Note: the PDK is modified. The flow below ran on IHP SG13G2 with a modified .lib file, in which the cells' delays, pin capacitances and power were randomly rescaled. The results are therefore not those of the original IHP SG13G2. The other PDK files (.lef, .gds, wire RC) are unchanged.

--- config.mk ---
export PLATFORM = ihp-sg13g2
export DESIGN_NAME = alu_div_unit
export DESIGN_NICKNAME = d
export VERILOG_FILES = /design/src/rtl/alu_div_unit.sv
export SDC_FILE = /design/constraint.sdc
export NUM_CORES = 1
export LEC_CHECK = 0
export BUFFER_PORTS_ARGS = -buffer_cell sg13g2_buf_1
export CAP_MARGIN = 15
export CORE_MARGIN = 20
export CORE_UTILIZATION = 55
export DETAILED_ROUTE_END_ITERATION = 16
export LIB_FILES = /design/modified/sg13g2_stdcell_typ_1p20V_25C.lib
export PLACE_DENSITY = 0.77
export SLEW_MARGIN = 20
export SYNTH_ARGS = -nofsm -noshare
export SYNTH_HDL_FRONTEND = slang
export SYNTH_SLANG_ARGS = --single-unit
--- constraint.sdc ---
create_clock -name clk -period 8.1 [get_ports clk]
set_input_delay 1.215 -clock clk [delete_from_list [all_inputs] [get_ports clk]]
set_output_delay 1.215 -clock clk [all_outputs]
set_load 0.005 [all_outputs]
--- src/rtl/alu_div_unit.sv ---
// Multi-cycle restoring divider for the ALU DIV op: start/ready issue, WIDTH shift-subtract steps, done pulse.
// Optional ALU_DIV_SIGNED_EN selects two's-complement truncating division; default build is unsigned.
module alu_div_unit #(
  parameter int WIDTH = 32
) (
  input  logic             clk,
  input  logic             rst,
  input  logic             start,
  input  logic [WIDTH-1:0] dividend,
  input  logic [WIDTH-1:0] divisor,
  output logic             ready,
  output logic             busy,
  output logic             done,
  output logic [WIDTH-1:0] quotient,
  output logic [WIDTH-1:0] remainder,
  output logic [1:0]       flags
);
  localparam int CW = $clog2(WIDTH + 1);

  typedef enum logic [1:0] {IDLE, CALC, DONE} state_t;
  state_t state, state_nxt;

  logic [WIDTH-1:0] dvd_q, dsr_q, rem_q, quo_q;
  logic [CW-1:0]    cnt_q;
  logic [WIDTH:0]   diff;
  logic [WIDTH-1:0] a_mag, b_mag, q_fin, r_fin;
  logic             accept, calc_end, dsr_zero;

`ifdef ALU_DIV_SIGNED_EN
  logic q_neg, r_neg;
  assign a_mag = dividend[WIDTH-1] ? -dividend : dividend;
  assign b_mag = divisor[WIDTH-1]  ? -divisor  : divisor;
  assign q_fin = q_neg ? -quo_q : quo_q;
  assign r_fin = r_neg ? -rem_q : rem_q;
`else
  assign a_mag = dividend;
  assign b_mag = divisor;
  assign q_fin = quo_q;
  assign r_fin = rem_q;
`endif

  assign accept   = start && (state == IDLE);
  assign dsr_zero = (divisor == '0);
  assign calc_end = (state == CALC) && (cnt_q == CW'(WIDTH));
  // Full WIDTH+1 subtract: the shifted partial remainder can exceed WIDTH bits
  // when the divisor has its MSB set, so diff[WIDTH] is a true borrow.
  assign diff     = {rem_q, dvd_q[WIDTH-1]} - {1'b0, dsr_q};

  assign ready = (state == IDLE);
  assign busy  = (state != IDLE);
  assign done  = (state == DONE);

  always_comb begin
    state_nxt = state;
    case (state)
      IDLE: if (accept) state_nxt = dsr_zero ? DONE : CALC;
      CALC: if (calc_end) state_nxt = DONE;
      DONE: state_nxt = IDLE;
      default: state_nxt = IDLE;
    endcase
  end

  always_ff @(posedge clk) begin
    if (rst) begin
      state     <= IDLE;
      dvd_q     <= '0;
      dsr_q     <= '0;
      rem_q     <= '0;
      quo_q     <= '0;
      cnt_q     <= '0;
      quotient  <= '0;
      remainder <= '0;
      flags     <= '0;
`ifdef ALU_DIV_SIGNED_EN
      q_neg     <= 1'b0;
      r_neg     <= 1'b0;
`endif
    end else begin
      state <= state_nxt;
      if (accept) begin
        dvd_q <= a_mag;
        dsr_q <= b_mag;
        rem_q <= '0;
        quo_q <= '0;
        cnt_q <= '0;
`ifdef ALU_DIV_SIGNED_EN
        q_neg <= dividend[WIDTH-1] ^ divisor[WIDTH-1];
        r_neg <= dividend[WIDTH-1];
`endif
        if (dsr_zero) begin
          quotient  <= '1;
          remainder <= dividend;
          flags     <= 2'b01;
        end
      end else if (state == CALC) begin
        if (!calc_end) begin
          dvd_q <= dvd_q << 1;
          quo_q <= {quo_q[WIDTH-2:0], ~diff[WIDTH]};
          rem_q <= diff[WIDTH] ? {rem_q[WIDTH-2:0], dvd_q[WIDTH-1]} : diff[WIDTH-1:0];
          cnt_q <= cnt_q + CW'(1);
        end else begin
          quotient  <= q_fin;
          remainder <= r_fin;
          flags     <= {(q_fin == '0), 1'b0};
        end
      end
    end
  end
endmodule

--- ihp-sg13g2_excerpts/config.mk ---
# From ihp-sg13g2/config.mk (excerpt)
# A value set with ?= is a default, which the design's own settings replace.
export DONT_USE_CELLS += \
sg13g2_lgcp_1 \
sg13g2_sighold \
sg13g2_slgcp_1 \
sg13g2_dfrbp_2
export MIN_ROUTING_LAYER    ?= Metal2
export MAX_ROUTING_LAYER    ?= Metal5
--- ihp-sg13g2_excerpts/tech.lef ---
# From ihp-sg13g2/lef/sg13g2_tech.lef (excerpt)
LAYER Metal2
  TYPE ROUTING ;
  DIRECTION VERTICAL ;
  PITCH 0.48 ;
  WIDTH 0.20 ;
END Metal2
LAYER Metal3
  TYPE ROUTING ;
  DIRECTION HORIZONTAL ;
  PITCH 0.42 ;
  WIDTH 0.20 ;
END Metal3
LAYER Metal4
  TYPE ROUTING ;
  DIRECTION VERTICAL ;
  PITCH 0.48 ;
  WIDTH 0.20 ;
END Metal4
LAYER Metal5
  TYPE ROUTING ;
  DIRECTION HORIZONTAL ;
  PITCH 0.42 ;
  WIDTH 0.20 ;
END Metal5
# From ihp-sg13g2/lef/sg13g2_stdcell.lef (excerpt)
SITE CoreSite
  CLASS CORE ;
  SIZE 0.48 BY 3.78 ;
END CoreSite
--- ihp-sg13g2_excerpts/setRC.tcl ---
# From ihp-sg13g2/setRC.tcl (excerpt)
# Resistance in kohm and capacitance in pF, per um of wire. Final timing uses extracted values instead.
set_layer_rc -layer Metal2 -resistance 2.53519E-03 -capacitance 1.69121E-04
set_layer_rc -layer Metal3 -resistance 1.54329E-03 -capacitance 1.82832E-04
set_layer_rc -layer Metal4 -resistance 6.31424E-04 -capacitance 1.66454E-04
set_layer_rc -layer Metal5 -resistance 6.84051E-04 -capacitance 8.57431E-05
set_wire_rc -signal -resistance 2.07259E-03 -capacitance 1.73072E-04
set_wire_rc -clock -resistance 2.48603E-03 -capacitance 1.44812E-04
--- ihp-sg13g2_excerpts/modified/cells.lib ---
/* modified .lib: these are not the original PDK's values */
/* Excerpt of the modified library that the flow read. Cells: for some kinds of gate, the type with
   the most instances after synthesis (run 1). Some cells of the worst setup path after layout (run
   1) are included. Delay tables are given for some arcs of that path, cut to the rows and columns
   near its slews and loads. Further tables are examples, with their first few index points only.
   Other cells, attributes and tables are omitted. */
/* /design/modified/sg13g2_stdcell_typ_1p20V_25C.lib (modified) */
library (sg13g2_stdcell_typ_1p20V_25C) {
  delay_model : table_lookup;
  capacitive_load_unit (1,pf);
  leakage_power_unit : "1pW";
  time_unit : "1ns";
  voltage_unit : "1V";
  nom_voltage : 1.2;
  power_lut_template (POWER_7x7ds1) {
    variable_1 : input_transition_time;
    variable_2 : total_output_net_capacitance;
  }
  lu_table_template (TIMING_DELAY_7x7ds1) {
    variable_1 : input_net_transition;
    variable_2 : total_output_net_capacitance;
  }
  power_lut_template (passive_POWER_7x1ds1) {
    variable_1 : input_transition_time;
  }
  cell (sg13g2_a21oi_1) {
    area : 9.072;
    cell_leakage_power : 54.949;
    pin (Y) {
      direction : "output";
      function : "!((A1*A2)+B1)";
      max_capacitance : 0.3;
      timing () {
        related_pin : "A1";
        timing_sense : negative_unate;
        timing_type : combinational;
        cell_rise (TIMING_DELAY_7x7ds1) {
          index_1 ("0.0186, 0.0966, 0.174");
          index_2 ("0.001, 0.0234, 0.039");
          values ( \
            "0.0581686, 0.221592, 0.333233", \
            "0.0900833, 0.261841, 0.374008", \
            "0.107553, 0.29568, 0.409274" \
          );
        }
      }
      internal_power () {
        related_pin : "B1";
        rise_power (POWER_7x7ds1) {
          index_1 ("0.0186, 0.0966");
          index_2 ("0.001, 0.0234, 0.039");
          values ( \
            "0.00297645, 0.00357032, 0.00351554", \
            "0.00289756, 0.00324001, 0.00330376" \
          );
        }
      }
    }
    pin (A1) {
      direction : "input";
      capacitance : 0.00310434;
    }
    pin (A2) {
      direction : "input";
      capacitance : 0.00314097;
    }
    pin (B1) {
      direction : "input";
      capacitance : 0.00296464;
    }
  }
  cell (sg13g2_and2_1) {
    area : 9.072;
    cell_leakage_power : 79.8138;
    pin (X) {
      direction : "output";
      function : "(A*B)";
      max_capacitance : 0.3;
      timing () {
        related_pin : "A";
        timing_sense : positive_unate;
        timing_type : combinational;
        cell_rise (TIMING_DELAY_7x7ds1) {
          index_1 ("0.0186, 0.0966");
          index_2 ("0.001, 0.0234, 0.039");
          values ( \
            "0.117347, 0.239095, 0.316449", \
            "0.174322, 0.297794, 0.375013" \
          );
        }
      }
    }
    pin (A) {
      direction : "input";
      capacitance : 0.00244086;
    }
    pin (B) {
      direction : "input";
      capacitance : 0.00243468;
    }
  }
  cell (sg13g2_buf_1) {
    area : 7.2576;
    cell_leakage_power : 76.1187;
    pin (X) {
      direction : "output";
      function : "A";
      max_capacitance : 0.3;
      timing () {
        related_pin : "A";
        timing_sense : positive_unate;
        timing_type : combinational;
        cell_rise (TIMING_DELAY_7x7ds1) {
          index_1 ("0.0186, 0.0966, 0.174, 0.3294, 0.6408, 1.263");
          index_2 ("0.001, 0.0234, 0.039, 0.0648");
          values ( \
            "0.0690843, 0.160288, 0.220858, 0.320838", \
            "0.115334, 0.207427, 0.268096, 0.367919", \
            "0.144265, 0.237383, 0.297937, 0.397928", \
            "0.184742, 0.281759, 0.342199, 0.441738", \
            "0.239158, 0.346121, 0.406043, 0.505455", \
            "0.312418, 0.438089, 0.497902, 0.596521" \
          );
        }
        cell_fall (TIMING_DELAY_7x7ds1) {
          index_1 ("0.0186, 0.0966");
          index_2 ("0.001, 0.0234");
          values ( \
            "0.0732506, 0.149968", \
            "0.118819, 0.197569" \
          );
        }
      }
    }
    pin (A) {
      direction : "input";
      capacitance : 0.00217285;
    }
  }
  cell (sg13g2_dfrbpq_1) {
    area : 48.9888;
    cell_leakage_power : 250.153;
    pin (Q) {
      direction : "output";
      function : "IQ";
      max_capacitance : 0.3;
      timing () {
        related_pin : "CLK";
        timing_sense : non_unate;
        timing_type : rising_edge;
        cell_rise (TIMING_DELAY_7x7ds1) {
          index_1 ("0.0186, 0.0966");
          index_2 ("0.001, 0.0234, 0.039");
          values ( \
            "0.209458, 0.296885, 0.354928", \
            "0.259803, 0.348001, 0.4062" \
          );
        }
      }
    }
    pin (CLK) {
      direction : "input";
      capacitance : 0.00299125;
      internal_power () {
        rise_power (passive_POWER_7x1ds1) {
          index_1 ("0.0186, 0.0966, 0.174");
          values ( \
            "0.0151341, 0.0146049, 0.0146411" \
          );
        }
      }
    }
    pin (D) {
      direction : "input";
      capacitance : 0.00153319;
    }
    pin (RESET_B) {
      direction : "input";
      capacitance : 0.00549359;
    }
    ff (IQ,IQN) {
      clear : "RESET_B'";
      clocked_on : "CLK";
      next_state : "D";
    }
  }
  cell (sg13g2_inv_1) {
    area : 5.4432;
    cell_leakage_power : 29.6115;
    pin (Y) {
      direction : "output";
      function : "!(A)";
      max_capacitance : 0.3;
      timing () {
        related_pin : "A";
        timing_sense : negative_unate;
        timing_type : combinational;
        cell_fall (TIMING_DELAY_7x7ds1) {
          index_1 ("0.0966, 0.174, 0.3294");
          index_2 ("0.001, 0.0234");
          values ( \
            "0.0710347, 0.210951", \
            "0.0902282, 0.271892", \
            "0.114503, 0.363084" \
          );
        }
      }
    }
    pin (A) {
      direction : "input";
      capacitance : 0.00286745;
    }
  }
  cell (sg13g2_mux2_1) {
    area : 18.144;
    cell_leakage_power : 162.584;
    pin (X) {
      direction : "output";
      function : "(!S*A0)+(S*A1)";
      max_capacitance : 0.3;
      timing () {
        related_pin : "A0";
        timing_sense : positive_unate;
        timing_type : combinational;
        cell_rise (TIMING_DELAY_7x7ds1) {
          index_1 ("0.0186, 0.0966, 0.174");
          index_2 ("0.001, 0.0234, 0.039");
          values ( \
            "0.12131, 0.229746, 0.297905", \
            "0.17584, 0.284787, 0.353095", \
            "0.212948, 0.323266, 0.391794" \
          );
        }
      }
    }
    pin (A0) {
      direction : "input";
      capacitance : 0.00275274;
    }
    pin (A1) {
      direction : "input";
      capacitance : 0.00285576;
    }
    pin (S) {
      direction : "input";
      capacitance : 0.00499981;
    }
  }
  cell (sg13g2_nand2_1) {
    area : 7.2576;
    cell_leakage_power : 43.0602;
    pin (Y) {
      direction : "output";
      function : "!(A*B)";
      max_capacitance : 0.3;
      internal_power () {
        related_pin : "B";
        rise_power (POWER_7x7ds1) {
          index_1 ("0.0186, 0.0966");
          index_2 ("0.001, 0.0234");
          values ( \
            "0.00253196, 0.00272346", \
            "0.00233394, 0.00254677" \
          );
        }
      }
    }
    pin (A) {
      direction : "input";
      capacitance : 0.00242418;
    }
    pin (B) {
      direction : "input";
      capacitance : 0.00250162;
    }
  }
  cell (sg13g2_nand4_1) {
    area : 10.8864;
    pin (Y) {
      direction : "output";
      function : "!(A*B*C*D)";
      max_capacitance : 0.3;
      timing () {
        related_pin : "D";
        timing_sense : negative_unate;
        timing_type : combinational;
        cell_fall (TIMING_DELAY_7x7ds1) {
          index_1 ("0.174, 0.3294, 0.6408");
          index_2 ("0.001, 0.0234, 0.039");
          values ( \
            "0.198605, 0.492095, 0.685908", \
            "0.239409, 0.555804, 0.75449", \
            "0.294585, 0.663132, 0.875434" \
          );
        }
      }
    }
    pin (A) {
      direction : "input";
      capacitance : 0.00241167;
    }
    pin (B) {
      direction : "input";
      capacitance : 0.00252869;
    }
    pin (C) {
      direction : "input";
      capacitance : 0.00254442;
    }
    pin (D) {
      direction : "input";
      capacitance : 0.00251945;
    }
  }
  cell (sg13g2_nor2_1) {
    area : 7.2576;
    cell_leakage_power : 55.5587;
    pin (Y) {
      direction : "output";
      function : "!(A+B)";
      max_capacitance : 0.3;
      timing () {
        related_pin : "B";
        timing_sense : negative_unate;
        timing_type : combinational;
        cell_fall (TIMING_DELAY_7x7ds1) {
          index_1 ("0.174, 0.3294, 0.6408");
          index_2 ("0.001, 0.0234");
          values ( \
            "0.059998, 0.169573", \
            "0.0757561, 0.226115", \
            "0.0960561, 0.308864" \
          );
        }
      }
    }
    pin (A) {
      direction : "input";
      capacitance : 0.00291905;
    }
    pin (B) {
      direction : "input";
      capacitance : 0.0028023;
    }
  }
  cell (sg13g2_nor4_1) {
    area : 10.8864;
    pin (Y) {
      direction : "output";
      function : "!(A+B+C+D)";
      max_capacitance : 0.3;
      timing () {
        related_pin : "A";
        timing_sense : negative_unate;
        timing_type : combinational;
        cell_rise (TIMING_DELAY_7x7ds1) {
          index_1 ("0.0186, 0.0966");
          index_2 ("0.001, 0.0234, 0.039");
          values ( \
            "0.127457, 0.420862, 0.622567", \
            "0.155277, 0.44954, 0.651756" \
          );
        }
      }
    }
    pin (A) {
      direction : "input";
      capacitance : 0.00286728;
    }
    pin (B) {
      direction : "input";
      capacitance : 0.00288288;
    }
    pin (C) {
      direction : "input";
      capacitance : 0.00285344;
    }
    pin (D) {
      direction : "input";
      capacitance : 0.00271929;
    }
  }
  cell (sg13g2_o21ai_1) {
    area : 9.072;
    cell_leakage_power : 96.2464;
    pin (Y) {
      direction : "output";
      function : "!((A1+A2)*B1)";
      max_capacitance : 0.3;
      timing () {
        related_pin : "A2";
        timing_sense : negative_unate;
        timing_type : combinational;
        cell_rise (TIMING_DELAY_7x7ds1) {
          index_1 ("0.0966, 0.174");
          index_2 ("0.0234, 0.039");
          values ( \
            "0.365388, 0.521588", \
            "0.415853, 0.572688" \
          );
        }
      }
    }
    pin (A1) {
      direction : "input";
      capacitance : 0.00370871;
    }
    pin (A2) {
      direction : "input";
      capacitance : 0.00367466;
    }
    pin (B1) {
      direction : "input";
      capacitance : 0.00353059;
    }
  }
  cell (sg13g2_or2_1) {
    area : 9.072;
    cell_leakage_power : 56.2985;
    pin (X) {
      direction : "output";
      function : "(A+B)";
      max_capacitance : 0.3;
      timing () {
        related_pin : "A";
        timing_sense : positive_unate;
        timing_type : combinational;
        cell_rise (TIMING_DELAY_7x7ds1) {
          index_1 ("0.0186, 0.0966");
          index_2 ("0.001, 0.0234");
          values ( \
            "0.0715857, 0.155373", \
            "0.118784, 0.203236" \
          );
        }
      }
    }
    pin (A) {
      direction : "input";
      capacitance : 0.00311063;
    }
    pin (B) {
      direction : "input";
      capacitance : 0.00289437;
    }
  }
  cell (sg13g2_tiehi) {
    area : 7.2576;
    cell_leakage_power : 31.3557;
    pin (L_HI) {
      direction : "output";
      function : "1";
    }
  }
  cell (sg13g2_xnor2_1) {
    area : 14.5152;
    cell_leakage_power : 93.4882;
    pin (Y) {
      direction : "output";
      function : "!(A^B)";
      max_capacitance : 0.3;
      timing () {
        related_pin : "A";
        timing_sense : non_unate;
        timing_type : combinational;
        cell_rise (TIMING_DELAY_7x7ds1) {
          index_1 ("0.0186, 0.0966");
          index_2 ("0.001, 0.0234");
          values ( \
            "0.069627, 0.238611", \
            "0.10488, 0.279786" \
          );
        }
      }
    }
    pin (A) {
      direction : "input";
      capacitance : 0.0047223;
    }
    pin (B) {
      direction : "input";
      capacitance : 0.00427418;
    }
  }
}
# results with the modified .lib
Yosys cells after proc, flatten, opt, wreduce, memory -nomap -nowiden
Index checks and enable logic that the tools add are counted.
Storage, ports and cells
  register bits after elaboration: 202
  input bits: 67
  output and inout bits: 69
  logic and storage cells: 53
Cells by class
  $add $sub $neg: 2
  equality and inequality tests: 7
  multiplexer cells: 20
  bitwise gates (word level): 2
  reductions and logical operators: 13
Operators with widths (number)
  $mux 32: 12
  $logic_not 32->1: 2
  $sub 33x32->33: 1
  $mux 2: 7
  $add 6x1->6 const B: 1
  $eq 6x6->1 const B: 1
  $reduce_and 2->1: 3
  $reduce_bool 2->1: 3
  $ne 2x1->1 const B: 2
  $ne 2x2->1 const B: 2
  $pmux 2 s2: 1
  $reduce_and 3->1: 1
  $eq 2x1->1 const B: 1
  $eq 2x2->1 const B: 1
  $logic_and 1x1->1: 2
  $logic_not 2->1: 1
  $not 1->1: 2
  $reduce_or 2->1: 1

Depth between registers and ports, before layout
Gate-level depths: netlist (run 1).
  depth after elaboration: 5
  gate-level depth with buffers: 17
  gate-level depth less buffers: 12

Least setup slack after synthesis (run 1)
OpenSTA, ideal clock, no wires.
  path type: register to register
  start point: register rem_q[7] (netlist: r_fin[7])
  end point: register rem_q[16] (netlist: r_fin[16])
  library setup time: 0.184 ns
  arrival: 2.547 ns
  required time: 7.916 ns
  slack: 5.369 ns
  stages on the path, launching flop included: 18
  buffers on the path: 5
  clock period less this slack: 2.731 ns
  cell sequence: dfrbpq_1 -> buf_8 -> nor2b_2 -> buf_8 -> nor4_2 -> nand3_1 -> or2_1 -> a21o_2 -> buf_8 -> a21oi_2 -> nor3_1 -> nor3_2 -> mux2_2 -> buf_8 -> buf_8 -> a21oi_2 -> xnor2_1 -> a21oi_1
On the way
  cells in the longest elaborated chain, start to end: 2
Ends and longest elaborated chain
  start: declaration: RTL line 23  | logic [WIDTH-1:0] dvd_q, dsr_q, rem_q, quo_q;
  start signal: assignment: RTL line 99  | rem_q <= diff[WIDTH] ? {rem_q[WIDTH-2:0], dvd_q[WIDTH-1]} : diff[WIDTH-1:0];
  $sub 33x32->33: RTL line 47  | assign diff = {rem_q, dvd_q[WIDTH-1]} - {1'b0, dsr_q};
  $mux 32: RTL line 99
Every way passes these cells.
A chain may end at the register's enable or synchronous reset.

Worst setup path in the final report (run 1)
  start point: input divisor[24]
  end point: register quotient[2]
On the way
  cells in the longest elaborated chain, start to end: 3
Ends and longest elaborated chain
  start: declaration: RTL line 10  | input logic [WIDTH-1:0] divisor,
  $logic_not 32->1: RTL line 43  | assign dsr_zero = (divisor == '0);
  $ne 2x1->1 (no source line)
  $reduce_and 3->1 (no source line)
  end signal: assignment: RTL line 102  | quotient <= q_fin;
  end: declaration: RTL line 14  | output logic [WIDTH-1:0] quotient,
Every way passes these cells.

The excerpt's cells in the synthesized netlist (run 1)
Instances and area
  nand2_1: number 255, area 1850.7 um^2
  a21oi_1: number 233, area 2113.8 um^2
  dfrbpq_1: number 202, area 9895.7 um^2
  nor2_1: number 124, area 899.9 um^2
  buf_1: number 86, area 624.2 um^2
  o21ai_1: number 54, area 489.9 um^2
  xnor2_1: number 49, area 711.2 um^2
  mux2_1: number 33, area 598.8 um^2
  inv_1: number 30, area 163.3 um^2
  nor4_1: number 22, area 239.5 um^2
  nand4_1: number 7, area 76.2 um^2
  or2_1: number 6, area 54.4 um^2
  and2_1: number 5, area 45.4 um^2
  tiehi: number 1, area 7.3 um^2
  types not in the excerpt (29): number 248, area 3004.5 um^2
  all cells: number 1355, area 20774.7 um^2

Cell delays on the worst setup path of the routed design (run 1)
Extracted parasitics: loads include the wires, and delays are computed at the effective capacitance, not at the whole load.
Start of the path
  path type: input to register
  input arrival: 1.2150 ns
Arcs
  buf_1: arc A to X, transitions fall to fall, wire delay to the input 0.0001 ns, input slew 0.0001 ns, load capacitance 0.0072 pF, arc delay 0.0835 ns
  nor4_1: arc A to Y, transitions fall to rise, wire delay to the input 0.0000 ns, input slew 0.0428 ns, load capacitance 0.0071 pF, arc delay 0.2158 ns
  nand4_1: arc D to Y, transitions rise to fall, wire delay to the input 0.0001 ns, input slew 0.1917 ns, load capacitance 0.0167 pF, arc delay 0.4110 ns
  nor2_1: arc A to Y, transitions fall to rise, wire delay to the input 0.0006 ns, input slew 0.3438 ns, load capacitance 0.0236 pF, arc delay 0.3117 ns
  inv_1: arc A to Y, transitions rise to fall, wire delay to the input 0.0007 ns, input slew 0.2595 ns, load capacitance 0.0085 pF, arc delay 0.1770 ns
  o21ai_1: arc A2 to Y, transitions fall to rise, wire delay to the input 0.0001 ns, input slew 0.1287 ns, load capacitance 0.0340 pF, arc delay 0.4927 ns
  buf_1: arc A to X, transitions rise to rise, wire delay to the input 0.0002 ns, input slew 0.5199 ns, load capacitance 0.0402 pF, arc delay 0.3855 ns
  buf_1: arc A to X, transitions rise to rise, wire delay to the input 0.0007 ns, input slew 0.2372 ns, load capacitance 0.0176 pF, arc delay 0.2310 ns
  buf_1: arc A to X, transitions rise to rise, wire delay to the input 0.0002 ns, input slew 0.1150 ns, load capacitance 0.0331 pF, arc delay 0.2520 ns
  nor2_1: arc B to Y, transitions rise to fall, wire delay to the input 0.0004 ns, input slew 0.1955 ns, load capacitance 0.0065 pF, arc delay 0.0902 ns
  nor3_1: arc B to Y, transitions fall to rise, wire delay to the input 0.0001 ns, input slew 0.0624 ns, load capacitance 0.0060 pF, arc delay 0.1432 ns
At the end point
  arrival: 4.0117 ns
  required time: 8.3406 ns
  slack: 4.3289 ns

# results with the modified .lib
==> results.json, run 1 <==
{
  "run_status": "finished, final reports clean",
  "r2r_start": "dsr_q[10]$_SDFFE_PP0P_",
  "p_per_area_mw_per_mm2": 137,
  "cap_violations": 0,
  "antenna_cells": 0,
  "drive_above_1_share_pct": 3.68,
  "final_nets": 1780,
  "min-delay-start": "quotient[19]$_SDFFE_PP0P_",
  "die_h_um": 234,
  "slew_viol_final": 0,
  "dr_wl_metal3_mm": 17.1,
  "io_buffers": 135,
  "max-vdd-ir-drop_uv": 2640,
  "cp_max_fo": 8,
  "initial_core_util_pct": 56.7,
  "multi_input_area_mm2": 0.00936,
  "fmax_ghz": 0.265,
  "nFillCells": 1910,
  "ys_ff_latch": 202,
  "hold_path.class": "flip-flop to flip-flop",
  "post-cts-setup-buffers": 0,
  "drt_iter0_drc": 473,
  "postCtsHoldBufs": 0,
  "clk_latency_ns": 0.44,
  "dr_total_vias": 9559,
  "r2r_slack_ns": 4.47,
  "dieArea_mm2": 0.0549,
  "tritoncts": "done",
  "synth_ff_type": "dfrbpq_1",
  "synth_top_cell_area_share_pct": 47.6,
  "r2r_end": "r_fin[18]$_SDFFE_PP0P_",
  "syn-cell-area_mm2": 0.0208,
  "cts_made_buffers": 31,
  "layout_min_cycle_time_ns": 3.77,
  "max_slew_margin_pct": 76.4,
  "place_area_mm2": 0.0227,
  "cts_buffer_depth": 3,
  "post-route-period-util_pct": 46.6,
  "cp-start-kind": "input port",
  "cts.sinks": 202,
  "yosysTopAreaCell": "dfrbpq_1",
  "hpwl_mm": 31.9,
  "post_synth_num_cell_types": 43,
  "ys_seq_area_share_pct": 47.6,
  "holdPathEnd": "quotient[19]$_SDFFE_PP0P_",
  "io_pins": 136,
  "overflow": 0,
  "timing.final.hold_violations": 0,
  "yosysWarningCount": 1,
  "crit_arrival_ns": 4.01,
  "h-tree-depth": 2,
  "worstSetupEndpointType": "flip-flop",
  "cellLeakagePower_nw": 487,
  "grt_pass1_wl_mm": 63.4,
  "cp.required_ns": 8.34,
  "wl_metal2_mm": 21.5,
  "setup_viol": 0,
  "tightest_slew_ns": 0.591,
  "syn_to_final_growth_pct": 16.1,
  "viasPerCell": 5.58,
  "drv_fanout": 0,
  "fin_area_mm2": 0.0241,
  "die_x_um": 234,
  "seqCellArea_mm2": 0.00990,
  "ys_top_cells_by_area": "dfrbpq_1, a21oi_1, nand2_1",
  "critical_path_class": "input port to flip-flop",
  "synth.avg_cell_area_um2": 15.3,
  "synth_cells": 1355,
  "core_area_mm2": 0.0367,
  "fin_skew_ns": 0.0147,
  "gp_congestion": 0.558,
  "rsz0062_at_grt": "no",
  "grt_pass1_vias": 9746,
  "r2r_cells": 15,
  "metal4_length_um": 799,
  "grt.total_usage_pct": 9.49,
  "cts-resized-gates": 0,
  "n_tap_cell": 0,
  "clkTransAtPathRegs_ns": 0.04,
  "finalSetupTns_ns": 0,
  "fp-row-count": 50,
  "antenna_found_initial": 0,
  "avgRoutedWirePerCell_um": 23.0,
  "min_path_cells": 2,
  "drc": 0,
  "grt_start_max_net_pins": 9,
  "dr.pass1.iters": 5,
  "ant_nets": 0,
  "clockRootBuffer": "buf_8",
  "wirelength_mm": 39.4
}
per-stage QoR:
stage / setup WS [ns] / total power [W] / hold WS (ns) / cells / util, %
floorplan: 5.37 / 0.00220 / 0.345 / 1556 / -
global placement: 3.98 / 0.00223 / 0.374 / 1680 / 61.9
detailed placement: 3.77 / 0.00224 / 0.382 / 1680 / 61.9
CTS: 4.20 / 0.00330 / 0.399 / 1714 / 65.8
global route: 3.95 / 0.00337 / 0.422 / 1714 / 65.8
finish: 4.33 / 0.00329 / 0.400 / 1714 / 65.8
how the worst max path moves through the flow:
stage | end | from | slack (ns) | cells after the start
2_1_floorplan | r_fin[16]$_SDFFE_PP0P_ | r_fin[7]$_SDFFE_PP0P_ | 5.37 | 17
3_3_place_gp | quotient[4]$_SDFFE_PP0P_ | divisor[16] | 3.98 | 11
3_5_place_dp | quotient[7]$_SDFFE_PP0P_ | divisor[24] | 3.77 | 11
4_1_cts | quotient[2]$_SDFFE_PP0P_ | divisor[24] | 4.20 | 11
5_1_grt | quotient[2]$_SDFFE_PP0P_ | divisor[24] | 3.95 | 11
6_report | quotient[2]$_SDFFE_PP0P_ | divisor[24] | 4.33 | 11
registers in the layout, indices dropped and copies added (netlist names):
| name | count |
|---|---|
| quotient | 32 |
| flags | 2 |
| cnt_q | 6 |
| dvd_q | 32 |
| remainder | 32 |
| q_fin | 32 |
| dsr_q | 32 |
| r_fin | 32 |
| state | 2 |
report_power, final:
part,total (W),switching (W),internal (W)
logic,0.000297,0.000166,0.000131
clock network,0.00107,0.000299,0.000775
registers,0.00192,0.0000239,0.00190
total,0.00329,0.000488,0.00280
cell usage in the layout, fill, tap and decap left out, types with 2 or more instances in the layout:
cell      count
a21o_1        5
a21oi_1     233
a21oi_2      12
a221oi_1     15
a22oi_1       5
and2_1        5
and3_1        4
buf_1       247
buf_16       29
buf_8         5
dfrbpq_1    202
inv_1        30
mux2_1       33
nand2_1     255
nand2b_1     32
nand2b_2      2
nand3_1      22
nand3b_1      3
nand4_1       7
nor2_1      124
nor2b_1      32
nor2b_2       6
nor3_1       48
nor4_1       22
o21ai_1      54
or2_1         6
or3_1         4
tiehi       202
xnor2_1      49
xor2_1       11
metal layers:
| metal | track usage (%) | share of wire (%) |
|---|---|---|
| Metal4 | 0.00799 | 2.0 |
| Metal2 | 24.3 | 55 |
| Metal5 | 0 | 0 |
| Metal3 | 14.7 | 43 |
worst max-delay path, cell delays in order:
cell and delay, ns:
buf_1 0.08, nor4_1 0.22, nand4_1 0.41, nor2_1 0.31, inv_1 0.18, o21ai_1 0.49, buf_1 0.39, buf_1 0.23
buf_1 0.25, nor2_1 0.09, nor3_1 0.14
synth_stat cells (all sizes together) (3+ instances only):
library cell	instances
a21o	6
a21oi	245
a221oi	15
a22oi	5
and2	6
and3	5
buf	122
dfrbpq	202
inv	30
mux2	34
nand2	256
nand2b	34
nand3	22
nand3b	3
nand4	7
nor2	124
nor2b	38
nor3	49
nor4	23
o21ai	54
or2	7
or3	4
xnor2	49
xor2	11
cells by family after synthesis:
family / after synthesis / share of synthesized area [%]
xor+xnor: 60 / 4.19
simple gates: 580 / 22.8
compound gates: 325 / 15.1
mux: 34 / 2.98
buf+inv: 153 / 7.28
flops: 202 / 47.6
other cells: 1 / 0.0349
final cells by class:
| type | count | share of cell area [%] |
|---|---|---|
| Inverter | 30 | 0.677 |
| Multi-Input combinational cell | 999 | 38.8 |
| Sequential cell | 202 | 41.0 |
| Timing Repair Buffer | 247 | 7.44 |
| Tie cell | 202 | 6.08 |
| Clock buffer | 34 | 5.95 |
No activity file was read; power rests on OpenSTA's default activity.
==> inputs of run 2 (changes only) <==
--- a/config.mk
+++ b/config.mk
@@ -8,10 +8,10 @@
 export BUFFER_PORTS_ARGS = -buffer_cell sg13g2_buf_1
 export CAP_MARGIN = 15
 export CORE_MARGIN = 20
-export CORE_UTILIZATION = 55
+export CORE_UTILIZATION = 54
 export DETAILED_ROUTE_END_ITERATION = 16
 export LIB_FILES = /design/modified/sg13g2_stdcell_typ_1p20V_25C.lib
-export PLACE_DENSITY = 0.77
+export PLACE_DENSITY = 0.79
 export SLEW_MARGIN = 20
 export SYNTH_ARGS = -nofsm -noshare
 export SYNTH_HDL_FRONTEND = slang
==> constraint.sdc (replaced) <==
create_clock -name clk -period 3.3 [get_ports clk]
set_input_delay 0.495 -clock clk [delete_from_list [all_inputs] [get_ports clk]]
set_output_delay 0.495 -clock clk [all_outputs]
set_load 0.005 [all_outputs]
# results with the modified .lib
==> results.json, run 2 (synthesis gave the netlist of run 1 again) <==
{
  "drive_above_1_share_pct": 4.16,
  "die_h_um": 236,
  "min_path_cells": 3,
  "tightest_slew_ns": 0.717,
  "post-route-period-util_pct": 93.6,
  "critical_path_class": "flip-flop to flip-flop",
  "overflow": 0,
  "whs_ns": 0.312,
  "setup_viol": 0,
  "cap_violations": 0,
  "tritoncts": "done",
  "layout_min_cycle_time_ns": 3.09,
  "drc": 0,
  "dr.pass1.iters": 5,
  "grt_pass1_wl_mm": 64.3,
  "fin_skew_ns": 0.0188,
  "cp.required_ns": 3.55,
  "finalSetupTns_ns": 0,
  "postCtsHoldBufs": 0,
  "power_frac_clock_pct": 32.6,
  "avgRoutedWirePerCell_um": 23.5,
  "cts-resized-gates": 0,
  "switching_share_pct": 15.0,
  "gp_congestion": 0.539,
  "die_x_um": 236,
  "drt_iter0_drc": 431,
  "hold_path.class": "input port to flip-flop",
  "n_tap_cell": 0,
  "cp_max_fo": 6,
  "power_frac_comb_pct": 9.3,
  "dr_total_vias": 9831,
  "initial_core_util_pct": 55.0,
  "timing.final.hold_violations": 0,
  "max_slew_margin_pct": 71.4,
  "cts_made_buffers": 31,
  "cp-start-kind": "flip-flop",
  "viasPerCell": 5.69,
  "core_area_mm2": 0.0378,
  "hpwl_mm": 32.3,
  "grt_start_max_net_pins": 9,
  "p_int_w": 0.00689,
  "clk_latency_ns": 0.45,
  "fp-row-count": 51,
  "slew_viol_final": 0,
  "run_status": "finished, final reports clean",
  "rsz0062_at_grt": "no",
  "nFillCells": 1941,
  "grt.busiest_layer": "Metal2",
  "io_buffers": 135,
  "crit_arrival_ns": 3.34,
  "final_cell_mix": "nand2_1, buf_1, a21oi_1, dfrbpq_1, tiehi",
  "cts_buffer_depth": 3,
  "cts.sinks": 202,
  "wirelength_mm": 40.7,
  "antenna_found_initial": 0,
  "drv_fanout": 0,
  "p_switching_w": 0.00121,
  "io_pins": 136,
  "clockRootBuffer": "buf_8",
  "fmax_ghz": 0.324,
  "grt.total_usage_pct": 9.60,
  "cellLeakagePower_nw": 527,
  "r2r_cells": 13,
  "mostFrequentLayoutCell": "nand2_1",
  "metal3_usage_pct": 14.7,
  "metal4_usage_pct": 0.355,
  "clkTransAtPathRegs_ns": 0.04,
  "metal2_usage_pct": 24.4,
  "p_seq_share_pct": 58.2,
  "post-cts-setup-buffers": 0,
  "final_nets": 1795,
  "p_per_area_mw_per_mm2": 334,
  "h-tree-depth": 2,
  "antenna_cells": 0,
  "ant_nets": 0,
  "dieArea_mm2": 0.0558,
  "worstSetupEndpointType": "flip-flop",
  "grt_pass1_vias": 9971,
  "syn_to_final_growth_pct": 16.7,
  "max-vdd-ir-drop_uv": 5730
}
[run 2: cell types whose count changed in the layout (fill, tap and decap cells not counted), sizes merged]
cell and change:
buf +15
[run 2: metal layers]
layer | share of wire [%] | routed length (µm)
Metal5 | 0 | 0
Metal4 | 3.5 | 1440
Metal3 | 43 | 17700
Metal2 | 53 | 21600
[run 2: final timing paths]
path / from / endpoint / slack, ns
setup / recovery: dsr_q[12]$_SDFFE_PP0P_ / r_fin[7]$_SDFFE_PP0P_ / 0.21
hold / removal: divisor[15] / dsr_q[15]$_SDFFE_PP0P_ / 0.31
setup reg to reg: dsr_q[12]$_SDFFE_PP0P_ / r_fin[7]$_SDFFE_PP0P_ / 0.21
hold reg to reg: remainder[23]$_SDFFE_PP0P_ / remainder[23]$_SDFFE_PP0P_ / 0.40
[run 2: critical path, stage by stage (launching register included)]
cell and delay, ns:
dfrbpq_1 0.28, nand2b_2 0.23, o21ai_1 0.22, a221oi_1 0.14
nand3b_1 0.28, and3_2 0.30, a21oi_2 0.13, nor3_1 0.09
nor3_2 0.17, mux2_2 0.39, buf_1 0.21, a21oi_1 0.16
xnor2_1 0.17, a21oi_1 0.13
[run 2: cell type report]
cell class	instances	area, µm²	share of cell area (%)
Clock buffer	34	1430	5.91
Inverter	30	163	0.673
Multi-Input combinational cell	999	9360	38.6
Sequential cell	202	9900	40.8
Tie cell	202	1470	6.05
Timing Repair Buffer	262	1930	7.97
[run 2: power groups by stage]
stage          registers [W]  clock network [W]  logic (W)
2_1_floorplan        0.00473                  0   0.000661
3_3_place_gp         0.00476                  0   0.000721
3_5_place_dp         0.00477                  0   0.000735
4_1_cts              0.00471            0.00266   0.000742
5_1_grt              0.00472            0.00275   0.000834
6_report             0.00471            0.00264   0.000750
[run 2: stage by stage]
step	cell area (µm²)	setup WS (ns)	instances	total power, W	util (%)
floorplan	22200	0.569	1556	0.00539	-
global placement	22800	0.399	1695	0.00549	60.4
detailed placement	22800	0.274	1695	0.00550	60.4
CTS	24200	0.235	1729	0.00811	64.2
global route	24200	0.0265	1729	0.00830	64.2
finish	24200	0.212	1729	0.00810	64.2
==> inputs of run 3 (changes only) <==
--- a/config.mk
+++ b/config.mk
@@ -6,12 +6,10 @@
 export NUM_CORES = 1
 export LEC_CHECK = 0
 export BUFFER_PORTS_ARGS = -buffer_cell sg13g2_buf_1
-export CAP_MARGIN = 15
 export CORE_MARGIN = 20
-export CORE_UTILIZATION = 54
+export CORE_UTILIZATION = 35
 export DETAILED_ROUTE_END_ITERATION = 16
 export LIB_FILES = /design/modified/sg13g2_stdcell_typ_1p20V_25C.lib
-export PLACE_DENSITY = 0.79
 export SLEW_MARGIN = 20
 export SYNTH_ARGS = -nofsm -noshare
 export SYNTH_HDL_FRONTEND = slang
# results with the modified .lib
==> results.json, run 3 (synthesis gave the netlist of run 1 again) <==
{
  "run_status": "finished, final reports clean",
  "antenna_found_initial": 0,
  "layout_min_cycle_time_ns": 3.12,
  "cts.sinks": 202,
  "setup_viol": 0,
  "power_frac_comb_pct": 9.3,
  "fp-row-count": 63,
  "tightest_slew_ns": 0.709,
  "fmax_ghz": 0.320,
  "min_path_cells": 3,
  "io_buffers": 135,
  "antenna_cells": 0,
  "cellLeakagePower_nw": 1200,
  "viasPerCell": 5.61,
  "final_nets": 1795,
  "finalSetupTns_ns": 0,
  "setup_ws_ns": 0.180,
  "grt_pass1_wl_mm": 67.7,
  "die_x_um": 284,
  "cts_made_buffers": 31,
  "initial_core_util_pct": 35.8,
  "drive_above_1_share_pct": 4.40,
  "holdPathEnd": "dsr_q[10]$_SDFFE_PP0P_",
  "p_int_w": 0.00689,
  "h-tree-depth": 2,
  "dr.pass1.iters": 4,
  "timing.final.hold_violations": 0,
  "clk_latency_ns": 0.45,
  "cts_buffer_depth": 3,
  "io_pins": 136,
  "gp_congestion": 0.522,
  "min-delay-start": "divisor[10]",
  "p_switching_w": 0.00123,
  "n_tap_cell": 0,
  "hpwl_mm": 35.1,
  "grt_start_max_net_pins": 9,
  "r2r_start": "r_fin[21]$_SDFFE_PP0P_",
  "p_per_area_mw_per_mm2": 334,
  "mostFrequentLayoutCell": "nand2_1",
  "drt_iter0_drc": 456,
  "critical_path_class": "flip-flop to flip-flop",
  "clkTransAtPathRegs_ns": 0.04,
  "avgRoutedWirePerCell_um": 25.1,
  "grt_pass1_vias": 10100,
  "drc": 0,
  "die_h_um": 284,
  "slew_viol_final": 0,
  "dr_total_vias": 9696,
  "max-vdd-ir-drop_uv": 33600,
  "cp-start-kind": "flip-flop",
  "hold_path.class": "input port to flip-flop",
  "dieArea_mm2": 0.0804,
  "syn_to_final_growth_pct": 17.0,
  "tritoncts": "done",
  "post-route-period-util_pct": 94.6,
  "place_ws_ns": 0.194,
  "grt.total_usage_pct": 7.06,
  "crit_arrival_ns": 3.38,
  "r2r_cells": 12,
  "r2r_slack_ns": 0.18,
  "overflow": 0,
  "p_seq_share_pct": 58.0,
  "r2r_end": "r_fin[18]$_SDFFE_PP0P_",
  "final_cell_mix": "nand2_1, buf_1, a21oi_1, dfrbpq_1, tiehi",
  "rsz0062_at_grt": "yes",
  "max_slew_margin_pct": 71.7,
  "cp_max_fo": 8,
  "worstSetupEndpointType": "flip-flop",
  "wirelength_mm": 43.3,
  "drv_fanout": 0,
  "switching_share_pct": 15.1,
  "power_frac_clock_pct": 32.7,
  "cap_violations": 0,
  "core_area_mm2": 0.0580,
  "ant_nets": 0,
  "cp.required_ns": 3.56,
  "clockRootBuffer": "buf_8",
  "fin_skew_ns": 0.00965
}
-- run 3: worst max-delay path, stage by stage, from the launching register on --
cell	delay, ns
dfrbpq_1	0.37
nand2b_1	0.23
o21ai_1	0.44
a221oi_1	0.17
and3_2	0.27
a21oi_2	0.13
nor3_1	0.09
nor3_2	0.17
mux2_2	0.40
buf_1	0.25
a22oi_1	0.16
xnor2_1	0.15
a21oi_1	0.12
-- run 3: how the worst max path moves through the flow --
| stage | from | end | slack [ns] | depth (start not counted) |
|---|---|---|---|---|
| finish | r_fin[21]$_SDFFE_PP0P_ | r_fin[18]$_SDFFE_PP0P_ | 0.18 | 12 |
| detailed placement | divisor[7] | quotient[4]$_SDFFE_PP0P_ | 0.19 | 11 |
| global route | dsr_q[6]$_SDFFE_PP0P_ | r_fin[18]$_SDFFE_PP0P_ | 0.001 | 12 |
| floorplan | r_fin[7]$_SDFFE_PP0P_ | r_fin[16]$_SDFFE_PP0P_ | 0.57 | 17 |
| global placement | divisor[7] | quotient[12]$_SDFFE_PP0P_ | 0.16 | 11 |
| CTS | r_fin[15]$_SDFFE_PP0P_ | r_fin[18]$_SDFFE_PP0P_ | 0.21 | 13 |
-- run 3: area by class of cell --
class	count	area, µm²
Multi-Input combinational cell	999	9370
Clock buffer	34	1430
Inverter	30	163
Tie cell	202	1470
Sequential cell	202	9900
Fill cell	3593	33700
Timing Repair Buffer	262	1970
-- run 3: repair_timing --
action,4_1_cts,5_1_grt
resized for setup,0,3
endpoints found under the hold margin,0,0
endpoints found under the setup margin,0,22
setup buffers,0,3
hold buffers,0,0
-- run 3: metrics by stage --
step / area [µm²] / utilization [%] / total power [W] / hold WS (ns) / std cells
after floorplan: 22200 / - / 0.00539 / 0.345 / 1556
after global placement: 22800 / 39.4 / 0.00549 / 0.372 / 1692
after detailed placement: 22800 / 39.4 / 0.00551 / 0.387 / 1692
after CTS: 24300 / 41.9 / 0.00815 / 0.282 / 1726
after global routing: 24300 / 41.9 / 0.00835 / 0.280 / 1729
final: 24300 / 41.9 / 0.00812 / 0.313 / 1729
-- run 3: metal layers --
metal | global-route usage, % | wire length, µm
Metal5 | 0 | 0
Metal4 | 0 | 591
Metal3 | 11.7 | 19800
Metal2 | 17.1 | 22900
-- run 3: power groups by stage --
stage | sequential (W) | clock [W] | combinational (W)
6_report | 0.00471 | 0.00265 | 0.000757
4_1_cts | 0.00471 | 0.00269 | 0.000745
3_3_place_gp | 0.00477 | 0 | 0.000728
3_5_place_dp | 0.00477 | 0 | 0.000739
5_1_grt | 0.00472 | 0.00279 | 0.000844
2_1_floorplan | 0.00473 | 0 | 0.000661
